`config.mk`:
```
export PLATFORM = asap7
export DESIGN_NAME = reg_wb_arbiter
export DESIGN_NICKNAME = d
export VERILOG_FILES = /design/src/rtl/cpu_reg_pkg.sv /design/src/rtl/rr_arbiter.sv /design/src/rtl/reg_wb_arbiter.sv
export SDC_FILE = /design/constraint.sdc
export NUM_CORES = 1
export LEC_CHECK = 0
export BUFFER_PORTS_ARGS = -buffer_cell BUFx4_ASAP7_75t_R
export CAP_MARGIN = 30
export CORE_MARGIN = 3
export CORE_UTILIZATION = 47
export CORNER = BC
export CTS_CLUSTER_SIZE = 40
export DETAILED_ROUTE_END_ITERATION = 12
export PLACE_DENSITY = 0.79
export SLEW_MARGIN = 20
export SYNTH_ARGS = -nofsm -noshare
export SYNTH_HDL_FRONTEND = slang
export SYNTH_HIERARCHICAL = 1
export SYNTH_MINIMUM_KEEP_SIZE = 0
export SYNTH_SLANG_ARGS = --single-unit
```
`constraint.sdc`:
```
# times in ps, capacitances in fF
create_clock -name clk -period 255 [get_ports clk]
set_input_delay 51 -clock clk [delete_from_list [all_inputs] [get_ports clk]]
set_output_delay 51 -clock clk [all_outputs]
set_load 3 [all_outputs]
```
`src/rtl/cpu_reg_pkg.sv`:
```
// Shared register-addressing types for the write-back path and the register-file controller.
// A register's flat index is {gfflag, num}: general registers 0..15, float registers 16..31.
package cpu_reg_pkg;

    typedef struct packed {
        logic       gfflag;
        logic [3:0] num;
    } regaddr_t;

    localparam int NREGS = 32;

    typedef logic [31:0] word_t;

    function automatic logic [4:0] regIndex(input regaddr_t a);
        return {a.gfflag, a.num};
    endfunction

endpackage

```
`src/rtl/rr_arbiter.sv`:
```
// Combinational round-robin picker: the first requester at or after the pointer, wrapping at NREQ.
// The caller owns the pointer register.
module rr_arbiter #(
    parameter int NREQ  = 3,
    parameter int IDX_W = 2
) (
    input  logic [NREQ-1:0]  req_i,
    input  logic [IDX_W-1:0] ptr_i,
    output logic [NREQ-1:0]  gnt_o,
    output logic [IDX_W-1:0] gntIdx_o,
    output logic             gntValid_o
);

    int cand;

    always_comb begin
        gnt_o      = '0;
        gntIdx_o   = '0;
        gntValid_o = 1'b0;
        cand       = 0;
        for (int off = 0; off < NREQ; off++) begin
            cand = (int'(ptr_i) + off) % NREQ;
            if (!gntValid_o && req_i[cand]) begin
                gnt_o[cand] = 1'b1;
                gntIdx_o    = IDX_W'(cand);
                gntValid_o  = 1'b1;
            end
        end
    end

endmodule

```
`src/rtl/reg_wb_arbiter.sv`:
```
// Shares the register-file write port among NREQ write-back sources (one write per cycle,
// round-robin) and keeps the pending-write scoreboard the issue stage uses for RAW stalls.
module reg_wb_arbiter
    import cpu_reg_pkg::*;
#(
    parameter int NREQ   = 3,
    parameter int DATA_W = 32,
    parameter int NUM_W  = 4
) (
    input  logic                     clk,
    input  logic                     rstn,
    input  logic [NREQ-1:0]          req_valid,
    output logic [NREQ-1:0]          req_ready,
    input  logic [NREQ-1:0]          req_gfflag,
    input  logic [NREQ*NUM_W-1:0]    req_num,
    input  logic [NREQ*DATA_W-1:0]   req_data,
    output logic                     wb_enable,
    output logic                     wb_gfflag,
    output logic [NUM_W-1:0]         wb_num,
    output logic [DATA_W-1:0]        wb_data,
    input  logic                     claim_valid,
    input  logic                     claim_gfflag,
    input  logic [NUM_W-1:0]         claim_num,
    input  logic                     rs_gfflag,
    input  logic [NUM_W-1:0]         rs_num,
    input  logic                     rt_gfflag,
    input  logic [NUM_W-1:0]         rt_num,
    output logic                     rs_busy,
    output logic                     rt_busy,
    output logic [2**(NUM_W+1)-1:0]  busy_mask
);

    localparam int IDX_W  = (NREQ > 1) ? $clog2(NREQ) : 1;
    localparam int BUSY_W = 2 ** (NUM_W + 1);

    logic [NREQ-1:0]   gnt;
    logic [IDX_W-1:0]  gntIdx;
    logic              gntValid;
    logic              xfer;

    logic              selGf;
    logic [NUM_W-1:0]  selNum;
    logic [DATA_W-1:0] selData;

    logic [IDX_W-1:0]  ptr_q,    ptr_d;
    logic              wbEn_q,   wbEn_d;
    logic              wbGf_q,   wbGf_d;
    logic [NUM_W-1:0]  wbNum_q,  wbNum_d;
    logic [DATA_W-1:0] wbData_q, wbData_d;
    logic [BUSY_W-1:0] busy_q,   busy_d;

    rr_arbiter #(
        .NREQ  (NREQ),
        .IDX_W (IDX_W)
    ) u_rr (
        .req_i      (req_valid),
        .ptr_i      (ptr_q),
        .gnt_o      (gnt),
        .gntIdx_o   (gntIdx),
        .gntValid_o (gntValid)
    );

    // Nothing is accepted while reset is asserted, even if a source misbehaves.
    assign req_ready = rstn ? gnt : '0;
    assign xfer      = rstn & gntValid;

    always_comb begin
        selGf   = 1'b0;
        selNum  = '0;
        selData = '0;
        for (int i = 0; i < NREQ; i++) begin
            if (gnt[i]) begin
                selGf   = req_gfflag[i];
                selNum  = req_num[i*NUM_W +: NUM_W];
                selData = req_data[i*DATA_W +: DATA_W];
            end
        end
    end

    always_comb begin
        ptr_d    = ptr_q;
        wbEn_d   = xfer;
        wbGf_d   = wbGf_q;
        wbNum_d  = wbNum_q;
        wbData_d = wbData_q;
        if (xfer) begin
            ptr_d    = (gntIdx == IDX_W'(NREQ - 1)) ? '0 : gntIdx + 1'b1;
            wbGf_d   = selGf;
            wbNum_d  = selNum;
            wbData_d = selData;
        end
    end

    // Clear first so a same-edge claim of the register being written leaves it busy.
    always_comb begin
        busy_d = busy_q;
        if (xfer) begin
            busy_d[{selGf, selNum}] = 1'b0;
        end
        if (claim_valid) begin
            busy_d[{claim_gfflag, claim_num}] = 1'b1;
        end
    end

    always_ff @(posedge clk) begin
        if (!rstn) begin
            ptr_q    <= '0;
            wbEn_q   <= 1'b0;
            wbGf_q   <= 1'b0;
            wbNum_q  <= '0;
            wbData_q <= '0;
            busy_q   <= '0;
        end else begin
            ptr_q    <= ptr_d;
            wbEn_q   <= wbEn_d;
            wbGf_q   <= wbGf_d;
            wbNum_q  <= wbNum_d;
            wbData_q <= wbData_d;
            busy_q   <= busy_d;
        end
    end

    assign wb_enable = wbEn_q;
    assign wb_gfflag = wbGf_q;
    assign wb_num    = wbNum_q;
    assign wb_data   = wbData_q;
    assign busy_mask = busy_q;
    assign rs_busy   = busy_q[{rs_gfflag, rs_num}];
    assign rt_busy   = busy_q[{rt_gfflag, rt_num}];

endmodule

```
==> results of run 1 <==
[flip-flops by register name (all words and copies together) (netlist names)]
name,count
busy_mask,32
wb_data,32
wb_num,4
wb_gfflag,1
wb_enable,1
ptr_q,2
[metrics by stage]
| stage | TNS [ps] | setup WS (ps) | instance area (um^2) | cells | hold WS, ps |
|---|---|---|---|---|---|
| floorplan | -12.5 | -1.56 | 73.2 | 637 | 39.1 |
| global placement | -95.3 | -9.04 | 96.5 | 918 | 43.0 |
| detailed placement | -154 | -11.6 | 96.5 | 918 | 43.5 |
| CTS | -39.1 | -15.8 | 99.7 | 943 | 41.6 |
| global route | -242 | -22.0 | 102 | 957 | 39.6 |
| finish | -95.1 | -15.2 | 102 | 957 | 42.3 |
[worst paths after layout]
| kind | endpoint | slack [ps] | depth (start not counted) |
|---|---|---|---|
| worst max register to register | busy_mask[28] | -9 | 10 |
| worst max-delay path | rs_busy | -15 | 6 |
| worst min-delay path | wb_data[19] | 42 | 3 |
| worst min register to register | busy_mask[1] | 45 | 1 |
[report_power, final]
group          total, W  internal [W]  switching [W]
logic          0.000501      0.000277       0.000223
registers      0.000480      0.000461      0.0000190
clock network  0.000362      0.000200       0.000162
total           0.00134      0.000938       0.000405
[cells in the mapped netlist (all sizes together)]
cell / n
AO21: 12
OR3: 33
OA21: 64
AO221: 33
BUF: 49
AND3: 13
INV: 97
AOI21: 6
AO33: 1
AOI221: 1
AND2: 23
AND5: 6
OR5: 10
OR2: 7
NOR2: 49
OA222: 1
OA211: 77
AO22: 1
AOI211: 10
OR4: 13
NAND2: 46
OAI21: 1
DFFHQN: 72
AND4: 12
[final cells by class]
type                       count  share of cell area, %
sequential                    72                   20.5
inverter                      97                   4.30
timing repair buffer         263                   26.1
multi-input combinational    419                   44.4
clock buffer                  13                   1.85
clock inverter                 3                  0.214
tap                           90                   2.56
[routing by layer]
layer	vias up	routed length (um)	part of all wire, %
M6	0	0	0
M5	0	183	7.1
M7	-	0	0
M3	567	1130	44
M4	117	527	20
M1	2731	-	-
M2	3659	749	29
[kinds of logic after synthesis]
family | after synthesis | share of synthesized area, %
buffers and inverters | 146 | 10.9
AOI/OAI and AO/OA | 207 | 33.8
and+or+nand+nor | 212 | 26.5
DFF | 72 | 28.8
[worst max-delay path, cell delays in order, from the launching register on]
cell	delay (ps)
DFFHQNx1	50
NAND2x1	8
OA211x2	26
OR3x1	21
AO33x2	29
OR3x1	21
BUFx4f	15
[repair_timing]
action                                  4_1_cts  5_1_grt
gates resized for setup                      11       17
endpoints found under the setup margin        4       63
gates cloned                                  1        2
pin swaps                                    20       19
setup buffers                                 8       12
==> impl_metrics.json, run 1 <==
{
  "endpoint_kind": "output pin",
  "ios": 207,
  "worstPathArrival_ps": 219,
  "first_pass_iters": 4,
  "startpoint": "busy_mask[14]",
  "avgSynthCellArea_um2": 0.115,
  "initial_core_util_pct": 48.4,
  "cts_tree": "done",
  "clk_latency_ps": 47,
  "io_buffers": 206,
  "postLayoutCoreUtil_pct": 67.9,
  "cts.path.max_buffers": 2,
  "place.gp.congestion": 0.600,
  "ir_worst_vdd_mv": 3.80,
  "hp-class": "in2reg",
  "wl_per_cell_um": 2.71,
  "yosysSeqAreaShare_pct": 28.8,
  "num_vias": 7074,
  "grt_max_degree": 50,
  "synth_seq_cells": 72,
  "finalWirelength_um": 2590,
  "use_m4_pct": 8.61,
  "total_power_w": 0.00134,
  "routed_via_density": 7.39,
  "hold_violations": 0,
  "grt_pass1_wl_um": 3670,
  "layout.cells.most_common_list": "BUFx4, INVx1, OA211x2",
  "grt_pass1_vias": 6607,
  "use_m2_pct": 14.4,
  "synthTopCellsByArea": "DFFHQNx1, OA211x2, OA21x2, AO221x1, NOR2x1",
  "cp-start-kind": "flop",
  "power.density_nw_per_um2": 13100,
  "drv_cap": 0,
  "slew_violations": 0,
  "yosys.cell_types.count": 29,
  "fin_ws_ps": -15.2,
  "path_max_fanout": 4,
  "drt_iter0_markers": 190,
  "h-tree-depth": 3,
  "use_m3_pct": 15.5,
  "seqCellArea_um2": 21.0,
  "final_common_cell": "BUFx4",
  "yosys_warnings": 33,
  "multi_input_area_um2": 45.5,
  "dpl.hpwl_um": 2120,
  "crit_required_ps": 204,
  "die-area_um2": 341,
  "worstHoldStart": "req_data[83]",
  "area_growth_pct": 40.3,
  "grt_busiest_layer": "M3",
  "clock.fmax_mhz": 3700,
  "violations": "negative setup slack",
  "finalCritPeriodShare_pct": 106,
  "gr-usage-all-layers_pct": 8.56,
  "postSynthCellCount": 637,
  "post-route-min-period_ps": 270,
  "setup_violations": 19,
  "cts_buffers": 9,
  "tightest_slew_ps": 89.2,
  "final_nets": 994,
  "status": "finished, violations left",
  "leakage_nw": 68.2,
  "rows": 45,
  "max_slew_margin_pct": 72.1,
  "syn-cell-area_um2": 73.0,
  "drc": 0,
  "postCtsHoldBufs": 0,
  "ant_nets": 0,
  "grt-ovfl-total": 0,
  "cts_sinks": 72,
  "synth_top_area_cell": "DFFHQNx1",
  "netlist.area_leader.share_pct": 28.8,
  "die_w_um": 18.5,
  "path_clk_slew_ps": 19,
  "setup.worst_path.class": "reg2out",
  "num_antenna_cells": 0,
  "die_height_um": 18.5,
  "rsz0062_at_grt": "yes",
  "core_area_um2": 151,
  "clock_skew_ps": 2.63,
  "nFillCells": 776,
  "synthesis.nets": 769,
  "drive_gt1_share_pct": 54.9,
  "cts_root_buf": "BUFx4",
  "r2r_start": "ptr_q[0]"
}
Note: power is estimated with default switching activity, not from simulation.
==> run 2, diff against run 1 <==
--- a/config.mk
+++ b/config.mk
@@ -13,6 +13,7 @@
 export CTS_CLUSTER_SIZE = 40
 export DETAILED_ROUTE_END_ITERATION = 12
 export PLACE_DENSITY = 0.79
+export RECOVER_POWER = 25
 export SLEW_MARGIN = 20
 export SYNTH_ARGS = -nofsm -noshare
 export SYNTH_HDL_FRONTEND = slang
==> run 2 against run 1 <==
Effect of this change:
- the flow still finishes with violations (negative setup slack)
- die area unchanged
- hold slack hardly changed
- core utilization hardly changed
- count of clock-buffer cells in the layout stayed put
- sequential share of layout area hardly changed
- routed wire length unchanged
- clock skew is the same
- maximum frequency is essentially flat
- flip-flop and latch count unchanged
- design area about the same
- critical endpoint unchanged
==> impl_metrics.json, run 2 (synthesized netlist as in run 1, its figures left out) <==
{
  "clk_latency_ps": 47,
  "violations": "negative setup slack",
  "cp-start-kind": "flop",
  "hold_violations": 0,
  "finalWirelength_um": 2590,
  "place_ws_ps": -11.6,
  "grt_pass1_vias": 6607,
  "path_max_fanout": 4,
  "routed_via_density": 7.39,
  "num_antenna_cells": 0,
  "postCtsHoldBufs": 0,
  "finalCritPeriodShare_pct": 106,
  "io_buffers": 206,
  "worstRegToRegCells": 10,
  "initial_core_util_pct": 48.4,
  "cts_buffers": 9,
  "cts_sinks": 72,
  "drive_gt1_share_pct": 54.9,
  "hp-class": "in2reg",
  "die-area_um2": 341,
  "grt_max_degree": 50,
  "final_common_cell": "BUFx4",
  "gr-usage-all-layers_pct": 8.56,
  "layout.cells.most_common_list": "BUFx4, INVx1, OA211x2",
  "grt-ovfl-total": 0,
  "ios": 207,
  "total_power_w": 0.00134,
  "die_height_um": 18.5,
  "drc": 0,
  "setup.worst_path.class": "reg2out",
  "grt_pass1_wl_um": 3670,
  "ir_worst_vdd_mv": 3.81,
  "cts_tree": "done",
  "area_growth_pct": 40.3,
  "core_area_um2": 151,
  "tightest_slew_ps": 89.2,
  "clock.fmax_mhz": 3700,
  "crit_end": "rs_busy",
  "num_vias": 7074,
  "setup_violations": 19,
  "post-route-min-period_ps": 270,
  "dpl.hpwl_um": 2120,
  "final_nets": 994,
  "startpoint": "busy_mask[14]",
  "wl_per_cell_um": 2.71,
  "h-tree-depth": 3,
  "endpoint_kind": "output pin",
  "crit_required_ps": 204,
  "r2r_end": "busy_mask[28]",
  "max_slew_margin_pct": 72.1,
  "status": "finished, violations left",
  "r2r_start": "ptr_q[0]",
  "drv_cap": 0,
  "slew_violations": 0,
  "fin_ws_ps": -15.2,
  "cts.path.max_buffers": 2,
  "drt_iter0_markers": 190,
  "cts_root_buf": "BUFx4",
  "power.density_nw_per_um2": 13100,
  "ant_nets": 0,
  "die_w_um": 18.5,
  "ff2ff_setup_slack_ps": -9,
  "clock_skew_ps": 2.63,
  "rows": 45,
  "leakage_nw": 68.2,
  "first_pass_iters": 4,
  "place.gp.congestion": 0.600,
  "path_clk_slew_ps": 19,
  "rsz0062_at_grt": "yes",
  "worstPathArrival_ps": 219
}
-- run 2: timing repair --
action | in CTS | in global routing
pin swaps | 20 | 19
cloned | 1 | 2
setup buffers | 8 | 12
gates resized for setup | 11 | 17
endpoints found under the setup margin | 4 | 63
-- run 2: report_power, final --
group / internal (W) / switching [W]
Clock: 0.000200 / 0.000162
Combinational: 0.000277 / 0.000223
Sequential: 0.000461 / 0.0000190
Total: 0.000938 / 0.000405
-- run 2: how the worst min path moves through the flow --
stage	end	startpoint	cells after the start	slack, ps
final	wb_data[19]	req_data[83]	3	42
after global routing	wb_data[19]	req_data[83]	3	40
after CTS	busy_mask[30]	claim_gfflag	4	42
after detailed placement	busy_mask[1]	busy_mask[1]	1	43
after global placement	busy_mask[1]	busy_mask[1]	1	43
after floorplan	busy_mask[1]	busy_mask[1]	1	39
-- run 2: metrics by stage --
| stage | utilization [%] | hold WS, ps | cell area [um^2] | cells | TNS [ps] |
|---|---|---|---|---|---|
| 2_1_floorplan | - | 39.1 | 73.2 | 637 | -12.5 |
| 3_3_place_gp | 64.0 | 43.0 | 96.5 | 918 | -95.3 |
| 3_5_place_dp | 64.0 | 43.5 | 96.5 | 918 | -154 |
| 4_1_cts | 66.1 | 41.6 | 99.7 | 943 | -39.1 |
| 5_1_grt | 67.8 | 39.6 | 102 | 957 | -242 |
| 6_report | 67.8 | 42.3 | 102 | 957 | -94.9 |
-- run 2: area by class of cell --
type / count / area [um^2]
fill: 777 / 48.5
clock inverter: 3 / 0.219
multi-input combinational: 419 / 45.5
timing repair buffer: 263 / 26.7
inverter: 97 / 4.40
tap: 90 / 2.62
sequential: 72 / 21.0
clock buffer: 13 / 1.90
-- run 2: metal layers --
metal | up-vias | GRT usage (%) | wire [um]
M7 | - | 0 | 0
M4 | 115 | 8.61 | 527
M5 | 0 | 4.02 | 182
M6 | 0 | 0 | 0
M1 | 2731 | - | -
M2 | 3663 | 14.4 | 749
M3 | 565 | 15.5 | 1130
-- run 2: critical path: stages (launching register included) --
cell and delay, ps:
DFFHQNx1 50, NAND2x1 8, OA211x2 26, OR3x1 21, AO33x2 29, OR3x1 21, BUFx4f 15
==> run 3, diff against run 2 <==
==> constraint.sdc (replaced) <==
# times in ps, capacitances in fF
create_clock -name clk -period 220 [get_ports clk]
set_input_delay 44 -clock clk [delete_from_list [all_inputs] [get_ports clk]]
set_output_delay 44 -clock clk [all_outputs]
set_load 3 [all_outputs]
==> run 3 against run 2 <==
Effect of this change:
- the flow still finishes with violations (negative setup slack)
- sequential share of layout area is 0.60 points lower
- critical path depth rose by 1
- die area unchanged
- clock power increased by 19%
- combinational power rose by 25%
- sequential power increased by 16%
- flip-flop and latch count unchanged
- non-clock buffer count up 20
==> impl_metrics.json, run 3 (synthesized netlist as in run 1, its figures left out) <==
{
  "hold_violations": 0,
  "design_area_um2": 105,
  "max_slew_margin_pct": 72.4,
  "drc": 0,
  "ir_worst_vdd_mv": 5.58,
  "crit_required_ps": 176,
  "tightest_slew_ps": 88.4,
  "wl_per_cell_um": 2.74,
  "die-area_um2": 341,
  "path_delay_family": "simple AND/OR/NAND/NOR gates",
  "multi_input_area_um2": 45.8,
  "crit_cells": 7,
  "finalWirelength_um": 2690,
  "h-tree-depth": 3,
  "core_area_um2": 151,
  "dpl.hpwl_um": 2120,
  "initial_core_util_pct": 48.4,
  "nFillCells": 745,
  "place.gp.congestion": 0.603,
  "area_growth_pct": 44.3,
  "ios": 207,
  "place_area_um2": 97.0,
  "io_buffers": 206,
  "cts_buffers": 9,
  "layout.cells.most_common_list": "BUFx4, INVx1, OA211x2",
  "path_clk_slew_ps": 20,
  "num_antenna_cells": 0,
  "setup.worst_path.class": "reg2out",
  "endpoint_kind": "output pin",
  "hp-class": "in2reg",
  "status": "finished, violations left",
  "clock_skew_ps": 3.29,
  "worstRegToRegCells": 10,
  "fin_ws_ps": -46.7,
  "drive_gt1_share_pct": 55.8,
  "whs_path_depth": 4,
  "clk_latency_ps": 48,
  "critPathBufInv": 2,
  "routed_via_density": 7.55,
  "post-route-min-period_ps": 267,
  "clock.fmax_mhz": 3750,
  "final_nets": 1018,
  "cts_tree": "done",
  "worst_path_max_delay_cell": "DFFHQNx1",
  "gr-usage-all-layers_pct": 9.08,
  "rsz0062_at_grt": "yes",
  "total_power_w": 0.00161,
  "path_max_fanout": 4,
  "first_pass_iters": 4,
  "grt-ovfl-total": 0,
  "cts_root_buf": "BUFx4",
  "cp-start-kind": "flop",
  "cts.path.max_buffers": 2,
  "grt_max_degree": 66,
  "setup_violations": 55,
  "grt_pass1_wl_um": 3910,
  "ant_nets": 0,
  "final_common_cell": "BUFx4",
  "grt_pass1_vias": 7017,
  "drv_cap": 0,
  "num_vias": 7406,
  "leakage_nw": 72.4,
  "postLayoutCoreUtil_pct": 69.8,
  "rows": 45,
  "violations": "negative setup slack",
  "worstPathArrival_ps": 223,
  "seqCellArea_um2": 21.0,
  "power.density_nw_per_um2": 15300,
  "die_w_um": 18.5,
  "drt_iter0_markers": 158,
  "slew_violations": 0,
  "die_height_um": 18.5,
  "cts_sinks": 72,
  "path_cells": "BUFx3 > NAND2x1 > OA211x2 > OR3x1 > AND4x1 > OR4x1 > BUFx4f",
  "crit_path_max_incr_delay_ps": 49,
  "finalCritPeriodShare_pct": 121
}
## run 3: changes by cell type in the layout (fill, tap and decap cells not counted), sizes merged
cell,previous run,this run
BUF,276,295
AND2,23,26
INV,100,101
OR2,7,8
## run 3: power by group
| group | internal, W | total (W) | switching (W) |
|---|---|---|---|
| Combinational | 0.000355 | 0.000626 | 0.000271 |
| Clock | 0.000232 | 0.000431 | 0.000200 |
| Sequential | 0.000533 | 0.000555 | 0.0000217 |
| Total | 0.00112 | 0.00161 | 0.000493 |
## run 3: area by class of cell
class | count | area share [%]
timing repair buffer | 283 | 27.8
clock inverter | 4 | 0.346
clock buffer | 12 | 1.73
tap | 90 | 2.49
multi-input combinational | 423 | 43.5
sequential | 72 | 20.0
inverter | 97 | 4.19
## run 3: metrics by stage
step           hold slack (ps)  setup WS, ps  setup TNS (ps)  std cells
2_1_floorplan             39.1         -36.5            -715        637
3_3_place_gp              40.6         -33.7           -1334        925
3_5_place_dp              41.6         -37.6           -1539        925
4_1_cts                   33.0         -45.4            -871        972
5_1_grt                   32.4         -49.6           -1418        981
6_report                  34.1         -46.7            -937        981
## run 3: repair_timing
action / CTS / global route
hold buffers: 0 / 0
setup buffers: 24 / 10
pin swaps: 54 / 23
resized for setup: 55 / 5
endpoints found under the setup margin: 71 / 73
gates cloned: 8 / 1
## run 3: final timing paths
kind	start	endpoint	slack, ps
worst max-delay path	busy_mask[3]	rt_busy	-47
worst min-delay path	claim_gfflag	busy_mask[30]	34
worst max register to register	ptr_q[0]	busy_mask[12]	-33
worst min register to register	busy_mask[1]	busy_mask[1]	42
## run 3: worst min-delay path, delay by kind of cell
kind | cells | cell delay, ps
simple gates | 2 | 24
buf+inv | 1 | 19
compound gates | 1 | 7
## run 3: metal layers
metal | up-vias | global-route usage [%] | routed length [um]
M1 | 2783 | - | -
M4 | 129 | 8.34 | 562
M7 | - | 0 | 0
M5 | 0 | 4.43 | 205
M3 | 670 | 16.8 | 1170
M6 | 0 | 0 | 0
M2 | 3824 | 15.4 | 758
